Note: the PDK is modified. The flow below ran on IHP SG13G2 with a modified .lib file, in which the cells' delays, pin capacitances and power were randomly rescaled. The results are therefore not those of the original IHP SG13G2. The other PDK files (.lef, .gds, wire RC) are unchanged.

[src/rtl/stream_arb_pkg.sv]
// -----------------------------------------------------------------------------
// stream_arb_pkg
// Shared types and helpers for the round-robin stream arbiter.
//   state_t  : arbiter state (IDLE = free to arbitrate, LOCKED = mid-packet)
//   src_size : width of a source-index field for n requesters
//   rr_pick  : round-robin search for the first valid requester at/after ptr
// -----------------------------------------------------------------------------
package stream_arb_pkg;

    typedef enum logic {
        IDLE   = 1'b0,
        LOCKED = 1'b1
    } state_t;

    // Largest supported requester count; rr_pick works on vectors of this size.
    localparam int unsigned MAX_INPUTS = 16;

    function automatic int unsigned src_size(input int unsigned n);
        return (n < 2) ? 1 : $clog2(n);
    endfunction

    // Returns the first index with valid set, searching ptr, ptr+1, ... modulo n.
    // If nothing is valid the result is ptr; callers qualify it with |valid.
    function automatic logic [3:0] rr_pick(input logic [15:0]  valid,
                                           input logic [3:0]   ptr,
                                           input int unsigned  n);
        logic [3:0]  res;
        logic        found;
        int unsigned idx;
        res   = ptr;
        found = 1'b0;
        for (int unsigned k = 0; k < MAX_INPUTS; k++) begin
            if (!found && (k < n)) begin
                idx = 32'(ptr) + k;
                if (idx >= n) begin
                    idx = idx - n;
                end
                if (valid[idx[3:0]]) begin
                    res   = idx[3:0];
                    found = 1'b1;
                end
            end
        end
        return res;
    endfunction

endpackage

[src/rtl/one_stage_buffer.sv]
// -----------------------------------------------------------------------------
// one_stage_buffer
// Single-entry registered valid/ready stage. Accepts a new word whenever it is
// empty or its current word is leaving in the same cycle, so it sustains one
// word per cycle with one cycle of latency.
// Ports:
//   clk_i, rstn_i          clock, synchronous active-low reset
//   s_valid_i/s_ready_o    upstream handshake, s_data_i upstream word
//   m_valid_o/m_ready_i    downstream handshake, m_data_o stored word
// -----------------------------------------------------------------------------
module one_stage_buffer #(
    parameter int G_DATA_SIZE = 8
) (
    input  logic                   clk_i,
    input  logic                   rstn_i,
    input  logic                   s_valid_i,
    output logic                   s_ready_o,
    input  logic [G_DATA_SIZE-1:0] s_data_i,
    output logic                   m_valid_o,
    input  logic                   m_ready_i,
    output logic [G_DATA_SIZE-1:0] m_data_o
);

    assign s_ready_o = !m_valid_o || m_ready_i;

    // Stage boundary: input handshake -> stored word (_p0 equivalent)
    always_ff @(posedge clk_i) begin
        if (!rstn_i) begin
            m_valid_o <= 1'b0;
            m_data_o  <= '0;
        end else if (s_valid_i && s_ready_o) begin
            m_valid_o <= 1'b1;
            m_data_o  <= s_data_i;
        end else if (m_ready_i) begin
            m_valid_o <= 1'b0;
        end
    end

endmodule

[src/rtl/stream_rr_arbiter.sv]
// -----------------------------------------------------------------------------
// stream_rr_arbiter
// Packet-aware round-robin merge of G_NUM_INPUTS valid/ready streams into one
// registered output stream. A source that starts a multi-beat packet keeps the
// grant until its last beat is accepted; the pointer then moves past it.
// Ports:
//   clk_i, rstn_i                      clock, synchronous active-low reset
//   s_valid_i, s_ready_o, s_data_i,    per-requester streams (data packed,
//   s_last_i                            requester i at [i*G_DATA_SIZE +: ...])
//   m_valid_o, m_ready_i, m_data_o,    merged output stream
//   m_last_o, m_src_o                   m_src_o = index of producing requester
// -----------------------------------------------------------------------------
module stream_rr_arbiter
    import stream_arb_pkg::*;
#(
    parameter int G_NUM_INPUTS = 4,
    parameter int G_DATA_SIZE  = 8,
    parameter int G_SRC_SIZE   = src_size(G_NUM_INPUTS)
) (
    input  logic                               clk_i,
    input  logic                               rstn_i,
    input  logic [G_NUM_INPUTS-1:0]            s_valid_i,
    output logic [G_NUM_INPUTS-1:0]            s_ready_o,
    input  logic [G_NUM_INPUTS*G_DATA_SIZE-1:0] s_data_i,
    input  logic [G_NUM_INPUTS-1:0]            s_last_i,
    output logic                               m_valid_o,
    input  logic                               m_ready_i,
    output logic [G_DATA_SIZE-1:0]             m_data_o,
    output logic                               m_last_o,
    output logic [G_SRC_SIZE-1:0]              m_src_o
);

    localparam int BUF_W = G_DATA_SIZE + 1 + G_SRC_SIZE;
    localparam logic [G_SRC_SIZE-1:0] LAST_IDX = G_SRC_SIZE'(G_NUM_INPUTS - 1);

    state_t                  state;
    logic [G_SRC_SIZE-1:0]   rr_ptr;
    logic [G_SRC_SIZE-1:0]   lock_src;
    logic [G_SRC_SIZE-1:0]   grant;
    logic [15:0]             valid_ext;
    logic [3:0]              ptr_ext;
    logic [3:0]              pick;
    logic                    any_req;
    logic                    buf_ready;
    logic                    accept;
    logic [G_DATA_SIZE-1:0]  sel_data;
    logic                    sel_last;
    logic [BUF_W-1:0]        buf_in;
    logic [BUF_W-1:0]        buf_out;

    // Wrapping increment; never produces a value >= G_NUM_INPUTS.
    function automatic logic [G_SRC_SIZE-1:0] next_idx(input logic [G_SRC_SIZE-1:0] x);
        return (x == LAST_IDX) ? '0 : x + 1'b1;
    endfunction

    always_comb begin
        valid_ext                   = '0;
        valid_ext[G_NUM_INPUTS-1:0] = s_valid_i;
        ptr_ext                     = '0;
        ptr_ext[G_SRC_SIZE-1:0]     = rr_ptr;
    end

    assign pick = rr_pick(valid_ext, ptr_ext, G_NUM_INPUTS);

    // While locked the owner is granted even through idle gaps, so it must not
    // be qualified by its own valid; in IDLE a grant only exists when someone asks.
    always_comb begin
        if (state == LOCKED) begin
            grant   = lock_src;
            any_req = 1'b1;
        end else begin
            grant   = pick[G_SRC_SIZE-1:0];
            any_req = |s_valid_i;
        end
    end

    always_comb begin
        s_ready_o = '0;
        if (rstn_i && any_req) begin
            s_ready_o[grant] = buf_ready;
        end
    end

    always_comb begin
        sel_data = s_data_i[int'(grant)*G_DATA_SIZE +: G_DATA_SIZE];
        sel_last = s_last_i[grant];
        accept   = s_valid_i[grant] && s_ready_o[grant];
        buf_in   = {grant, sel_last, sel_data};
    end

    // Stage boundary: arbitration state updates on accepted beats
    always_ff @(posedge clk_i) begin
        if (!rstn_i) begin
            state    <= IDLE;
            rr_ptr   <= '0;
            lock_src <= '0;
        end else if (accept) begin
            if (sel_last) begin
                rr_ptr <= next_idx(grant);
                state  <= IDLE;
            end else if (state == IDLE) begin
                lock_src <= grant;
                state    <= LOCKED;
            end
        end
    end

    // Stage boundary: accepted beat -> registered output word
    one_stage_buffer #(
        .G_DATA_SIZE(BUF_W)
    ) u_buf (
        .clk_i    (clk_i),
        .rstn_i   (rstn_i),
        .s_valid_i(accept),
        .s_ready_o(buf_ready),
        .s_data_i (buf_in),
        .m_valid_o(m_valid_o),
        .m_ready_i(m_ready_i),
        .m_data_o (buf_out)
    );

    assign m_src_o  = buf_out[BUF_W-1 -: G_SRC_SIZE];
    assign m_last_o = buf_out[G_DATA_SIZE];
    assign m_data_o = buf_out[G_DATA_SIZE-1:0];

endmodule
[config.mk]
export PLATFORM = ihp-sg13g2
export DESIGN_NAME = stream_rr_arbiter
export DESIGN_NICKNAME = d
export VERILOG_FILES = /design/src/rtl/stream_arb_pkg.sv /design/src/rtl/one_stage_buffer.sv /design/src/rtl/stream_rr_arbiter.sv
export SDC_FILE = /design/constraint.sdc
export NUM_CORES = 1
export LEC_CHECK = 0
export ABC_AREA = 1
export BUFFER_PORTS_ARGS = -buffer_cell sg13g2_buf_2
export CORE_ASPECT_RATIO = 1.1
export CORE_UTILIZATION = 40
export CTS_BUF_LIST = sg13g2_buf_16
export DETAILED_ROUTE_END_ITERATION = 10
export GPL_TIMING_DRIVEN = 0
export HOLD_SLACK_MARGIN = 0.12
export LIB_FILES = /design/modified/sg13g2_stdcell_typ_1p20V_25C.lib
export PLACE_DENSITY = 0.67
export SLEW_MARGIN = 40
export SYNTH_ARGS = -nofsm -noshare
export SYNTH_HDL_FRONTEND = slang
export SYNTH_SLANG_ARGS = --single-unit
[constraint.sdc]
create_clock -name clk_i -period 3.35 [get_ports clk_i]
set_clock_uncertainty 0.1 [all_clocks]
set_input_delay 0.67 -clock clk_i [delete_from_list [all_inputs] [get_ports clk_i]]
set_output_delay 0.67 -clock clk_i [all_outputs]
set_load 0.03 [all_outputs]
[ihp-sg13g2_excerpts/config.mk]
# Excerpt of ihp-sg13g2/config.mk
# The design's config.mk overrides what is set with ?=.
export DONT_USE_CELLS += \
sg13g2_lgcp_1 \
sg13g2_sighold \
sg13g2_slgcp_1 \
sg13g2_dfrbp_2
export MIN_ROUTING_LAYER    ?= Metal2
export MAX_ROUTING_LAYER    ?= Metal5
[ihp-sg13g2_excerpts/tech.lef]
# Excerpt of ihp-sg13g2/lef/sg13g2_tech.lef
LAYER Metal2
  TYPE ROUTING ;
  DIRECTION VERTICAL ;
  PITCH 0.48 ;
  WIDTH 0.20 ;
END Metal2
LAYER Metal3
  TYPE ROUTING ;
  DIRECTION HORIZONTAL ;
  PITCH 0.42 ;
  WIDTH 0.20 ;
END Metal3
LAYER Metal4
  TYPE ROUTING ;
  DIRECTION VERTICAL ;
  PITCH 0.48 ;
  WIDTH 0.20 ;
END Metal4
LAYER Metal5
  TYPE ROUTING ;
  DIRECTION HORIZONTAL ;
  PITCH 0.42 ;
  WIDTH 0.20 ;
END Metal5
# Excerpt of ihp-sg13g2/lef/sg13g2_stdcell.lef
SITE CoreSite
  CLASS CORE ;
  SIZE 0.48 BY 3.78 ;
END CoreSite
[ihp-sg13g2_excerpts/setRC.tcl]
# Excerpt of ihp-sg13g2/setRC.tcl
# Resistance in kohm and capacitance in pF, per um of wire. Final timing uses extracted values instead.
set_layer_rc -layer Metal2 -resistance 2.53519E-03 -capacitance 1.69121E-04
set_layer_rc -layer Metal3 -resistance 1.54329E-03 -capacitance 1.82832E-04
set_layer_rc -layer Metal4 -resistance 6.31424E-04 -capacitance 1.66454E-04
set_layer_rc -layer Metal5 -resistance 6.84051E-04 -capacitance 8.57431E-05
set_wire_rc -signal -resistance 2.07259E-03 -capacitance 1.73072E-04
set_wire_rc -clock -resistance 2.48603E-03 -capacitance 1.44812E-04
[ihp-sg13g2_excerpts/modified/cells.lib]
/* modified .lib (not the original values) */
/* Excerpt of the modified library that the flow read. Cells: for some kinds of gate, the type with
   the most total area after synthesis. Some cells of the worst setup path after synthesis are
   included. Delay tables are given for some arcs of that path, cut to the rows and columns near its
   slews and loads. The other tables are samples, cut to their first index points. Everything else
   is left out. */
/* /design/modified/sg13g2_stdcell_typ_1p20V_25C.lib (modified) */
library (sg13g2_stdcell_typ_1p20V_25C) {
  delay_model : table_lookup;
  capacitive_load_unit (1,pf);
  leakage_power_unit : "1pW";
  time_unit : "1ns";
  voltage_unit : "1V";
  nom_voltage : 1.2;
  power_lut_template (POWER_7x7ds1) {
    variable_1 : input_transition_time;
    variable_2 : total_output_net_capacitance;
  }
  lu_table_template (TIMING_DELAY_7x7ds1) {
    variable_1 : input_net_transition;
    variable_2 : total_output_net_capacitance;
  }
  power_lut_template (passive_POWER_7x1ds1) {
    variable_1 : input_transition_time;
  }
  cell (sg13g2_a21oi_2) {
    area : 14.5152;
    cell_leakage_power : 228.946;
    pin (Y) {
      direction : "output";
      function : "!((A1*A2)+B1)";
      timing () {
        related_pin : "A1";
        timing_sense : negative_unate;
        timing_type : combinational;
        cell_rise (TIMING_DELAY_7x7ds1) {
          index_1 ("0.0186, 0.0966, 0.174");
          index_2 ("0.001, 0.0468");
          values ( \
            "0.0307362, 0.128534", \
            "0.0484545, 0.151843", \
            "0.0577725, 0.171375" \
          );
        }
      }
      internal_power () {
        related_pin : "B1";
        rise_power (POWER_7x7ds1) {
          index_1 ("0.0186, 0.0966, 0.174");
          index_2 ("0.001, 0.0468, 0.078");
          values ( \
            "0.00414245, 0.00509544, 0.00501777", \
            "0.00412964, 0.00468324, 0.00463387", \
            "0.00456697, 0.00445489, 0.00459226" \
          );
        }
      }
    }
    pin (A1) {
      direction : "input";
      capacitance : 0.00616182;
      rise_capacitance : 0.0061036;
      fall_capacitance : 0.00622004;
    }
    pin (A2) {
      direction : "input";
      capacitance : 0.0064451;
      rise_capacitance : 0.00654164;
      fall_capacitance : 0.00634855;
    }
    pin (B1) {
      direction : "input";
      capacitance : 0.00597852;
      rise_capacitance : 0.00612855;
      fall_capacitance : 0.00582847;
    }
  }
  cell (sg13g2_and3_1) {
    area : 12.7008;
    cell_leakage_power : 162.795;
    pin (X) {
      direction : "output";
      function : "(A*B*C)";
      timing () {
        related_pin : "A";
        timing_sense : positive_unate;
        timing_type : combinational;
        cell_rise (TIMING_DELAY_7x7ds1) {
          index_1 ("0.0186, 0.0966");
          index_2 ("0.001, 0.0234");
          values ( \
            "0.0665263, 0.122476", \
            "0.090058, 0.146385" \
          );
        }
      }
    }
    pin (A) {
      direction : "input";
      capacitance : 0.00322036;
      rise_capacitance : 0.00321132;
      fall_capacitance : 0.00322939;
    }
    pin (B) {
      direction : "input";
      capacitance : 0.0031933;
      rise_capacitance : 0.00324679;
      fall_capacitance : 0.00313981;
    }
    pin (C) {
      direction : "input";
      capacitance : 0.00320355;
      rise_capacitance : 0.00327229;
      fall_capacitance : 0.0031348;
    }
  }
  cell (sg13g2_buf_8) {
    area : 23.5872;
    cell_leakage_power : 810.447;
    pin (X) {
      direction : "output";
      function : "A";
      timing () {
        related_pin : "A";
        timing_sense : positive_unate;
        timing_type : combinational;
        cell_rise (TIMING_DELAY_7x7ds1) {
          index_1 ("0.0186, 0.0966");
          index_2 ("0.001, 0.1872");
          values ( \
            "0.0502834, 0.11584", \
            "0.0843107, 0.150926" \
          );
        }
      }
    }
    pin (A) {
      direction : "input";
      capacitance : 0.0110499;
      rise_capacitance : 0.0112344;
      fall_capacitance : 0.0108653;
    }
  }
  cell (sg13g2_dfrbpq_1) {
    area : 48.9888;
    cell_leakage_power : 484.99;
    pin (Q) {
      direction : "output";
      function : "IQ";
      timing () {
        related_pin : "CLK";
        timing_sense : non_unate;
        timing_type : rising_edge;
        cell_rise (TIMING_DELAY_7x7ds1) {
          index_1 ("0.0186, 0.0966, 0.174");
          index_2 ("0.001, 0.0234");
          values ( \
            "0.107855, 0.152874", \
            "0.133779, 0.179194", \
            "0.151491, 0.196822" \
          );
        }
      }
    }
    pin (CLK) {
      direction : "input";
      capacitance : 0.00365598;
      rise_capacitance : 0.00391954;
      fall_capacitance : 0.00334848;
      internal_power () {
        rise_power (passive_POWER_7x1ds1) {
          index_1 ("0.0186, 0.0966");
          values ( \
            "0.00729089, 0.00703593" \
          );
        }
      }
    }
    pin (D) {
      direction : "input";
      capacitance : 0.0018739;
      rise_capacitance : 0.00186058;
      fall_capacitance : 0.00188723;
    }
    pin (RESET_B) {
      direction : "input";
      capacitance : 0.00671439;
      rise_capacitance : 0.0067275;
      fall_capacitance : 0.00670346;
    }
    ff (IQ,IQN) {
      clear : "RESET_B'";
      clocked_on : "CLK";
      next_state : "D";
    }
  }
  cell (sg13g2_inv_1) {
    area : 5.4432;
    cell_leakage_power : 40.322;
    pin (Y) {
      direction : "output";
      function : "!(A)";
      timing () {
        related_pin : "A";
        timing_sense : negative_unate;
        timing_type : combinational;
        cell_rise (TIMING_DELAY_7x7ds1) {
          index_1 ("0.0186, 0.0966");
          index_2 ("0.0234, 0.039, 0.0648");
          values ( \
            "0.0857459, 0.129418, 0.20151", \
            "0.128653, 0.174065, 0.246391" \
          );
        }
      }
    }
    pin (A) {
      direction : "input";
      capacitance : 0.0030395;
      rise_capacitance : 0.00309435;
      fall_capacitance : 0.00298465;
    }
  }
  cell (sg13g2_inv_4) {
    area : 10.8864;
    pin (Y) {
      direction : "output";
      function : "!(A)";
      timing () {
        related_pin : "A";
        timing_sense : negative_unate;
        timing_type : combinational;
        cell_rise (TIMING_DELAY_7x7ds1) {
          index_1 ("0.0186, 0.0966, 0.174");
          index_2 ("0.001, 0.0936");
          values ( \
            "0.0168771, 0.0852537", \
            "0.0313767, 0.128092", \
            "0.0383506, 0.161943" \
          );
        }
      }
    }
    pin (A) {
      direction : "input";
      capacitance : 0.0118944;
      rise_capacitance : 0.0121076;
      fall_capacitance : 0.011681;
    }
  }
  cell (sg13g2_nand2_1) {
    area : 7.2576;
    cell_leakage_power : 50.3723;
    pin (Y) {
      direction : "output";
      function : "!(A*B)";
      timing () {
        related_pin : "A";
        timing_sense : negative_unate;
        timing_type : combinational;
        cell_fall (TIMING_DELAY_7x7ds1) {
          index_1 ("0.0966, 0.174");
          index_2 ("0.001, 0.0234");
          values ( \
            "0.0391691, 0.122543", \
            "0.0486718, 0.148887" \
          );
        }
      }
      internal_power () {
        related_pin : "B";
        rise_power (POWER_7x7ds1) {
          index_1 ("0.0186, 0.0966, 0.174");
          index_2 ("0.001, 0.0234");
          values ( \
            "0.00143861, 0.00154742", \
            "0.00132611, 0.00144703", \
            "0.0014119, 0.00140155" \
          );
        }
      }
    }
    pin (A) {
      direction : "input";
      capacitance : 0.00305909;
      rise_capacitance : 0.0031033;
      fall_capacitance : 0.00301487;
    }
    pin (B) {
      direction : "input";
      capacitance : 0.00315681;
      rise_capacitance : 0.00328179;
      fall_capacitance : 0.00303181;
    }
  }
  cell (sg13g2_nand2_2) {
    area : 10.8864;
    pin (Y) {
      direction : "output";
      function : "!(A*B)";
      timing () {
        related_pin : "A";
        timing_sense : negative_unate;
        timing_type : combinational;
        cell_fall (TIMING_DELAY_7x7ds1) {
          index_1 ("0.0186, 0.0966");
          index_2 ("0.001, 0.0468, 0.078");
          values ( \
            "0.0205417, 0.0950804, 0.144289", \
            "0.0360115, 0.125715, 0.175521" \
          );
        }
      }
    }
    pin (A) {
      direction : "input";
      capacitance : 0.00592712;
      rise_capacitance : 0.00602527;
      fall_capacitance : 0.00582897;
    }
    pin (B) {
      direction : "input";
      capacitance : 0.00605592;
      rise_capacitance : 0.00630945;
      fall_capacitance : 0.00580239;
    }
  }
  cell (sg13g2_nor2_2) {
    area : 10.8864;
    cell_leakage_power : 132.689;
    pin (Y) {
      direction : "output";
      function : "!(A+B)";
      timing () {
        related_pin : "A";
        timing_sense : negative_unate;
        timing_type : combinational;
        cell_rise (TIMING_DELAY_7x7ds1) {
          index_1 ("0.0186, 0.0966, 0.174");
          index_2 ("0.001, 0.0234");
          values ( \
            "0.0393946, 0.106203", \
            "0.0627281, 0.136898", \
            "0.0745904, 0.16073" \
          );
        }
      }
    }
    pin (A) {
      direction : "input";
      capacitance : 0.00615152;
      rise_capacitance : 0.00610306;
      fall_capacitance : 0.00619998;
    }
    pin (B) {
      direction : "input";
      capacitance : 0.00594058;
      rise_capacitance : 0.00609619;
      fall_capacitance : 0.00578496;
    }
  }
  cell (sg13g2_or2_1) {
    area : 9.072;
    cell_leakage_power : 125.236;
    pin (X) {
      direction : "output";
      function : "(A+B)";
      timing () {
        related_pin : "A";
        timing_sense : positive_unate;
        timing_type : combinational;
        cell_rise (TIMING_DELAY_7x7ds1) {
          index_1 ("0.0186, 0.0966");
          index_2 ("0.001, 0.0234, 0.039");
          values ( \
            "0.0462207, 0.10032, 0.135935", \
            "0.0766949, 0.131223, 0.166881" \
          );
        }
      }
    }
    pin (A) {
      direction : "input";
      capacitance : 0.00323406;
      rise_capacitance : 0.00322168;
      fall_capacitance : 0.00324643;
    }
    pin (B) {
      direction : "input";
      capacitance : 0.00300923;
      rise_capacitance : 0.00307714;
      fall_capacitance : 0.0029413;
    }
  }
  cell (sg13g2_tiehi) {
    area : 7.2576;
    cell_leakage_power : 31.9364;
    pin (L_HI) {
      direction : "output";
      function : "1";
    }
  }
}
The following results are with the modified .lib, not the original.
* After elaboration in Yosys (flattened, before gate mapping) *
Index checks and enable logic that the tools add are counted.

storage, ports and cells
  register bits after elaboration = 17
  input bits = 43
  output and inout port bits = 16
  logic and storage cells = 80

operators by class
  add/sub/neg operators = 8
  order comparisons = 10
  eq/ne operators = 1
  shifts and indexed selects = 1
  muxes and demuxes = 42
  bitwise logic cells = 3
  reductions and logical operators = 10

operator list
  operator             number
  $mux 4               8
  $shiftx 32x6->8      1
  $lt 4x5->1 const B   4
  $mux 2               9
  $mux 1               17
  $bmux 1 s4           4
  $sub 3x3->4 const B  3
  $ge 3x3->1 const B   3
  $add 2x2->3 const B  2
  $bmux 1 s2           3
  $and 4x4->4          1
  $logic_and 1x1->1    4
  $reduce_or 4->1      1
  $sub 2x3->4 const B  1
  $add 2x1->3 const B  1
  $ge 2x3->1 const B   1
  $lt 2x3->1 const B   1
  $reduce_and 3->1     1
  $add 2x1->2 const B  1
  $demux 1 s2          1
  $eq 2x2->1 const B   1
  $ge 2x1->1 const B   1
  $not 1->1            2
  $reduce_and 2->1     1
  3 further kinds      3

* Logic depth before layout (Yosys ltp) *
  depth in word-level cells = 32
  gate-level depth with buffers = 14
  gate-level depth less buffers = 13

* By module *
From an unflattened synthesis, not the netlist that was laid out.

second synthesis, totals
  cell total of the unflattened synthesis = 192
  area total of the unflattened synthesis = 2326.1 sq um

modules (own cells, without submodules)
  module             times used  cells an instance  area an instance (sq um)  sequential area each (sq um)
  stream_rr_arbiter  1           137                1349.9                    244.9
  one_stage_buffer   1           55                 976.1                     587.9

* Worst setup path after synthesis *
No wires, ideal clock.

  path kind = input port to output port
  start point = input port s_valid_i[0]
  end point = output port s_ready_o[2]
  arrival = 1.245 ns
  required time = 2.580 ns
  path slack = 1.335 ns
  cell stages on the path = 9
  buffers on the path = 0
  cells stage by stage = inv_4 -> nand2_2 -> a21oi_2 -> nand2_2 -> a21oi_2 -> nand2_1 -> inv_1 -> nand2_1 -> inv_1

between the ends
  word-level cells in the longest chain between the ends = 16
  elaborated cells between the ends (all ways) = 31
  those cells by class = 2 x order compare; 25 x mux; 1 x bitwise; 3 x reduce/logical

ends and longest elaborated chain
  item                                                            line                     RTL
  from (decl)                                                     stream_rr_arbiter.sv:22  input logic [G_NUM_INPUTS-1:0] s_valid_i,
  $bmux 1 s4                                                      stream_arb_pkg.sv:38     if (valid[idx[3:0]]) begin
  $mux 1 (not written as such)                                    stream_arb_pkg.sv:38
  $mux 2 (2 in series)                                            stream_arb_pkg.sv:38
  $mux 2                                                          stream_arb_pkg.sv:33     if (!found && (k < n)) begin
  $mux 2                                                          stream_arb_pkg.sv:38
  $mux 2                                                          stream_arb_pkg.sv:33
  $mux 2                                                          stream_arb_pkg.sv:38
  $mux 2                                                          stream_arb_pkg.sv:33
  $mux 2                                                          stream_rr_arbiter.sv:68  if (state == LOCKED) begin
  $lt 2x3->1 (not written as such) or $ge 2x1->1 (tied branches)  stream_rr_arbiter.sv:80  s_ready_o[grant] = buf_ready;
  $logic_and 1x1->1 (not written as such)                         stream_rr_arbiter.sv:80
  $mux 1 (not written as such)                                    stream_rr_arbiter.sv:80
  $demux 1 s2                                                     stream_rr_arbiter.sv:80
  $and 4x4->4 (no line)                                           -
  $mux 4 *                                                        stream_rr_arbiter.sv:79  if (rstn_i && any_req) begin
  to (decl)                                                       stream_rr_arbiter.sv:23  output logic [G_NUM_INPUTS-1:0] s_ready_o,

Every way passes the cells marked *; elsewhere a longest branch is shown, timed or not. The select of a mux whose other input is x is not followed.

* Final worst setup path *
Same ends and word-level chain as after synthesis.

* The excerpt's cells in the synthesized netlist *
instances and area
  cell                          number  area of all instances (sq um)
  dfrbpq_1                      17      832.8
  nand2_1                       69      500.8
  a21oi_2                       16      232.2
  nand2_2                       17      185.1
  inv_1                         11      59.9
  buf_8                         2       47.2
  inv_4                         4       43.5
  nor2_2                        4       43.5
  and3_1                        1       12.7
  or2_1                         1       9.1
  tiehi                         1       7.3
  types not in the excerpt (9)  42      388.3
  all cells                     185     2362.3

* Slew, load and delay along the worst setup path after synthesis *
No wires, ideal clock.

start of the path
  path kind = input port to output port
  arrival at the input port = 0.6700 ns

arcs
  cell     arc      edge in and out  slew at the input (ns)  fanout  load capacitance (pF)  arc delay (ns)
  inv_4    A -> Y   fall -> rise     0.0000                  3       0.0124                 0.0210
  nand2_2  A -> Y   rise -> fall     0.0173                  1       0.0064                 0.0290
  a21oi_2  A2 -> Y  fall -> rise     0.0269                  1       0.0060                 0.0495
  nand2_2  A -> Y   rise -> fall     0.0371                  2       0.0092                 0.0382
  a21oi_2  A1 -> Y  fall -> rise     0.0317                  8       0.0312                 0.0987
  nand2_1  A -> Y   rise -> fall     0.1111                  2       0.0061                 0.0605
  inv_1    A -> Y   fall -> rise     0.0460                  9       0.0279                 0.1137
  nand2_1  A -> Y   rise -> fall     0.1230                  1       0.0030                 0.0503
  inv_1    A -> Y   fall -> rise     0.0360                  1       0.0300                 0.1140

end of the path
  arrival = 1.2449 ns
  required time = 2.5800 ns
  path slack = 1.3351 ns

The following results are with the modified .lib, not the original.
==> results.md <==
Power and ir drop:
- The share of total power dissipated in combinational logic is 45.7%.
- The analysis attributes to net switching a power of 0.392 mW.
- The analysis attributes to cell leakage a power of 100 nW.
- The sequential fraction of design power is 24.7%.
- The internal power of the cells is 0.580 mW.
- The switching part of the total is 40.3%.
- Of the total power, the clock network draws 29.5%.
- The worst supply voltage drop on vdd is 4350 µV.
- The total power divided by cell area is 276 nW/µm².

Route:
- The remaining number of nets flagged by the antenna check after routing is 0.
- The routed wire length on Metal4 is 121 µm.
- Dividing the detail-routed wire length by the instance count gives 20.9 µm.
- After detailed routing, the number of remaining DRC violations is 0.
- In the final routing, the length of wire on Metal2 measures 3130 µm.
- The via total after detailed routing is 1414.
- The number of search-and-repair iterations in the first detailed-routing pass is 4.
- The number of DRC violations after detailed-routing iteration 0 is 49.
- In the detailed route, the total length drawn on Metal3 is 2770 µm.
- Using the TritonRoute via totals, the vias-per-cell ratio works out to 4.91.
- The wire length after detailed routing is 6020 µm.

Critical path:
- At the worst endpoint, the arrival time is 1.66 ns.
- The biggest fanout along the worst timing path is 8.
- The number of buffers and inverters on the critical path is 7.
- In this design, the stage delay of the slowest critical-path cell is 0.17 ns.
- The family with the most delay on the worst path is buffers and inverters.
- The critical register-to-register path endpoint is u_buf.m_data_o[5]$_SDFFE_PN0P_.
- The slowest library cell on the worst path is sg13g2_buf_1.
- The required arrival time at the worst endpoint is 2.58 ns.
- The classification of the worst setup path is primary input to output pin.
- The worst register-to-register path has a depth of 13.
- The setup check on the worst reg-to-reg path leaves a slack of 1.82 ns.
- The critical path goes through buf_2 -> inv_4 -> nand2_1 -> nand2_2 -> a21oi_2 -> nand2_2 -> nand2_2 -> buf_1 -> nand2_1 -> inv_1 -> buf_1 -> nand2_1 -> inv_1 -> buf_2.
- STA classifies the critical path startpoint as a primary input.
- The startpoint identified for the worst register-to-register timing path is state$_SDFFE_PN0P_.
- The kind of end point of the critical path is an output pin.

Logic synthesis:
- The number of different library cells used by synthesis comes to 20.
- The number of standard cells after synthesis is 185.
- The netlist area before placement is 2360 µm².
- The average instance in the mapped netlist occupies 12.8 µm².
- The share of the yosys chip area belonging to registers is 35.3%.
- The warning count from the yosys run is 1.
- After synthesis the netlist holds a flip-flop and latch count of 17.

Timing:
- The final setup TNS is 0 ns.
- Setup repair after global routing left no endpoint under its margin.
- The number of pins with negative max-slew slack in the final report came to 0.
- The worst path uses 72.6% of the clock period.
- The final critical delay including setup and external delays is 2.43 ns.
- The hold violation count in the final report came to 0.
- The fmax is 411 MHz.
- The worst pin sits at a relative slew slack of 90.0%.
- The number of max-fanout violations in the final report is 0.
- Setup violations remaining at the end of the flow were counted as 0.
- At the pin with the least slew margin, the transition time is 0.250 ns.

Clock tree:
- The number of buffers created by CTS is 5.
- The clock-pin slew on the worst setup and hold paths is 0.02 ns.
- The clock latency reported for the late side of the worst-skew pair is 0.12 ns.
- Counting every sink on the clock net gives 17.
- The clock tree synthesis step divided the H-tree into 2 levels.
- Clock tree synthesis selected as its root buffer the cell sg13g2_buf_16.
- TritonCTS built the clock tree.
- In this run the deepest clock path goes through 2 buffers.
- The number of resized instances in the post-cts repair step is 0.

Global route:
- Global routing consumed, over all layers together, 6.74% of the routing resources.
- Entering global routing, the biggest net connects 9 pins.
- For this run the aggregate overflow at the end of global routing stands at 0.
- The number of global-route vias before repair is 1535.
- The first global-routing pass estimated 9610 µm of wire.
- The initial antenna violation count was 0.

Finish:
- The area overhead of the layout relative to synthesis is 48.9%.
- The share of cells above drive strength 1 is 38.2%.
- After filler insertion, the fill cell instance count of the layout stands at 336.
- The final layout contains 330 nets.
- After the flow finishes, the layout carries non-filler instances totaling 288.
- Leaving out fill and tap cells, the most frequent cells in the layout are 69 x sg13g2_nand2_1, 58 x sg13g2_buf_2, 17 x sg13g2_nand2_2, 17 x sg13g2_dfrbpq_1, 17 x sg13g2_tiehi.
- The commonest non-fill, non-tap cell in the layout is sg13g2_nand2_1.
- The repair_antennas step left the layout with diodes totalling 0.

Flow run:
- Max-cap violations in this run came to 0.

Floorplan:
- The count of standard-cell rows is 20.
- The die outline height is 116 µm.
- The initial utilization of the core area, before any placement, comes to 42.8%.
- The die area is 12500 µm².
- The core area is 5520 µm².
- Tap insertion was completed with 0 tapcells.
- For this design the top-level I/O count stands at 59.
- The x dimension of the die is 108 µm.

Placement:
- The final weighted congestion in routability-driven placement is 0.545.
- Summed over all nets, the half-perimeter wirelength after detailed placement is 4930 µm.
- In this run, placement finished with an instance count of 267.
- The count of input and output buffers is 58.

Hold path:
- The worst hold path belongs to the class register to register.
- The worst hold path terminates at u_buf.m_valid_o$_SDFFE_PN0P_.
- The worst hold path was traced through 2 stages.
- The start point of the worst min-delay path is u_buf.m_valid_o$_SDFFE_PN0P_.

Outcome:
- The flow ran to the end, and the final reports show no timing, DRC or antenna violations.
sequential cells by signal, summed over array words and instances, names as in the netlist:
signal           flops
rr_ptr               2
lock_src             2
u_buf.m_data_o      11
u_buf.m_valid_o      1
state                1
tightest hold or removal path, cell delays in order (launching register included):
cell and delay [ns]:
sg13g2_dfrbpq_1 0.12, sg13g2_nand2b_1 0.04, sg13g2_a21oi_1 0.06
cell usage after synthesis (all sizes together):
cell type / count / area share, %
a21oi: 23 / 13
and3: 1 / 0.54
buf: 3 / 2.3
dfrbpq: 17 / 35
inv: 18 / 5.3
nand2: 86 / 29
nand2b: 4 / 1.8
nand3: 15 / 5.8
nand4: 8 / 3.7
nor2: 7 / 2.8
nor3: 1 / 0.38
or2: 1 / 0.38
tiehi: 1 / 0.31
power groups by stage:
stage          sequential, mW  clock [mW]  combinational, mW
6_report                0.240       0.287              0.445
5_1_grt                 0.244       0.301              0.494
4_1_cts                 0.240       0.291              0.449
3_5_place_dp            0.244           0              0.411
3_3_place_gp            0.243           0              0.388
2_1_floorplan           0.267           0              0.255
through the flow:
stage / setup WS [ns] / cell area, µm² / util (%) / hold WS, ns / power [mW]
finish: 0.917 / 3520 / 63.8 / 0.148 / 0.973
global route: 0.769 / 3520 / 63.8 / 0.164 / 1.04
CTS: 0.900 / 3520 / 63.8 / 0.152 / 0.980
detailed placement: 0.903 / 3060 / 55.5 / 0.103 / 0.655
global placement: 1.06 / 3000 / 54.5 / 0.101 / 0.631
floorplan: 1.34 / 2480 / - / 0.0926 / 0.521
area by class of cell:
type                    instances  area [µm²]  area share (%)
multi-input cells             146        1340            38.2
tie cells                      17         123            3.51
repair buffers                 79         797            22.6
flip-flops and latches         17         833            23.7
plain buffers                   3        54.4            1.55
clock inverters                 3        16.3           0.464
clock buffers                   5         227            6.45
inverters                      18         125            3.56
metal layers:
layer | up-vias | share of wire [%] | track usage [%]
Metal1 | 799 | - | -
Metal2 | 596 | 52 | 17.1
Metal3 | 19 | 46 | 10.7
Metal4 | 0 | 2.0 | 0
Metal5 | - | 0 | 0
repair_timing:
item                                   CTS  global route
endpoints found under the hold margin   13             0
hold buffers                            13             0
setup buffers                            0             0
cell families (layout without fill, tap and decap cells):
group	after synthesis	count (layout)	share of synthesized area, %
AO/OA/AOI/OAI	23	23	12.5
buffers and inverters	21	108	7.60
other	1	17	0.307
flip-flops	17	17	35.3
AND/OR/NAND/NOR	123	123	44.3
worst max-delay path by stage:
| stage | startpoint | end | slack, ns | depth (start not counted) |
|---|---|---|---|---|
| after CTS | s_valid_i[0] | s_ready_o[2] | 0.90 | 14 |
| final | s_valid_i[0] | s_ready_o[2] | 0.92 | 14 |
| after detailed placement | s_valid_i[0] | s_ready_o[2] | 0.90 | 14 |
| after global placement | s_valid_i[0] | s_ready_o[2] | 1.06 | 11 |
| after floorplan | s_valid_i[0] | s_ready_o[2] | 1.34 | 9 |
| after global routing | s_valid_i[0] | s_ready_o[2] | 0.77 | 14 |
Note: power is estimated with default switching activity, not from simulation.
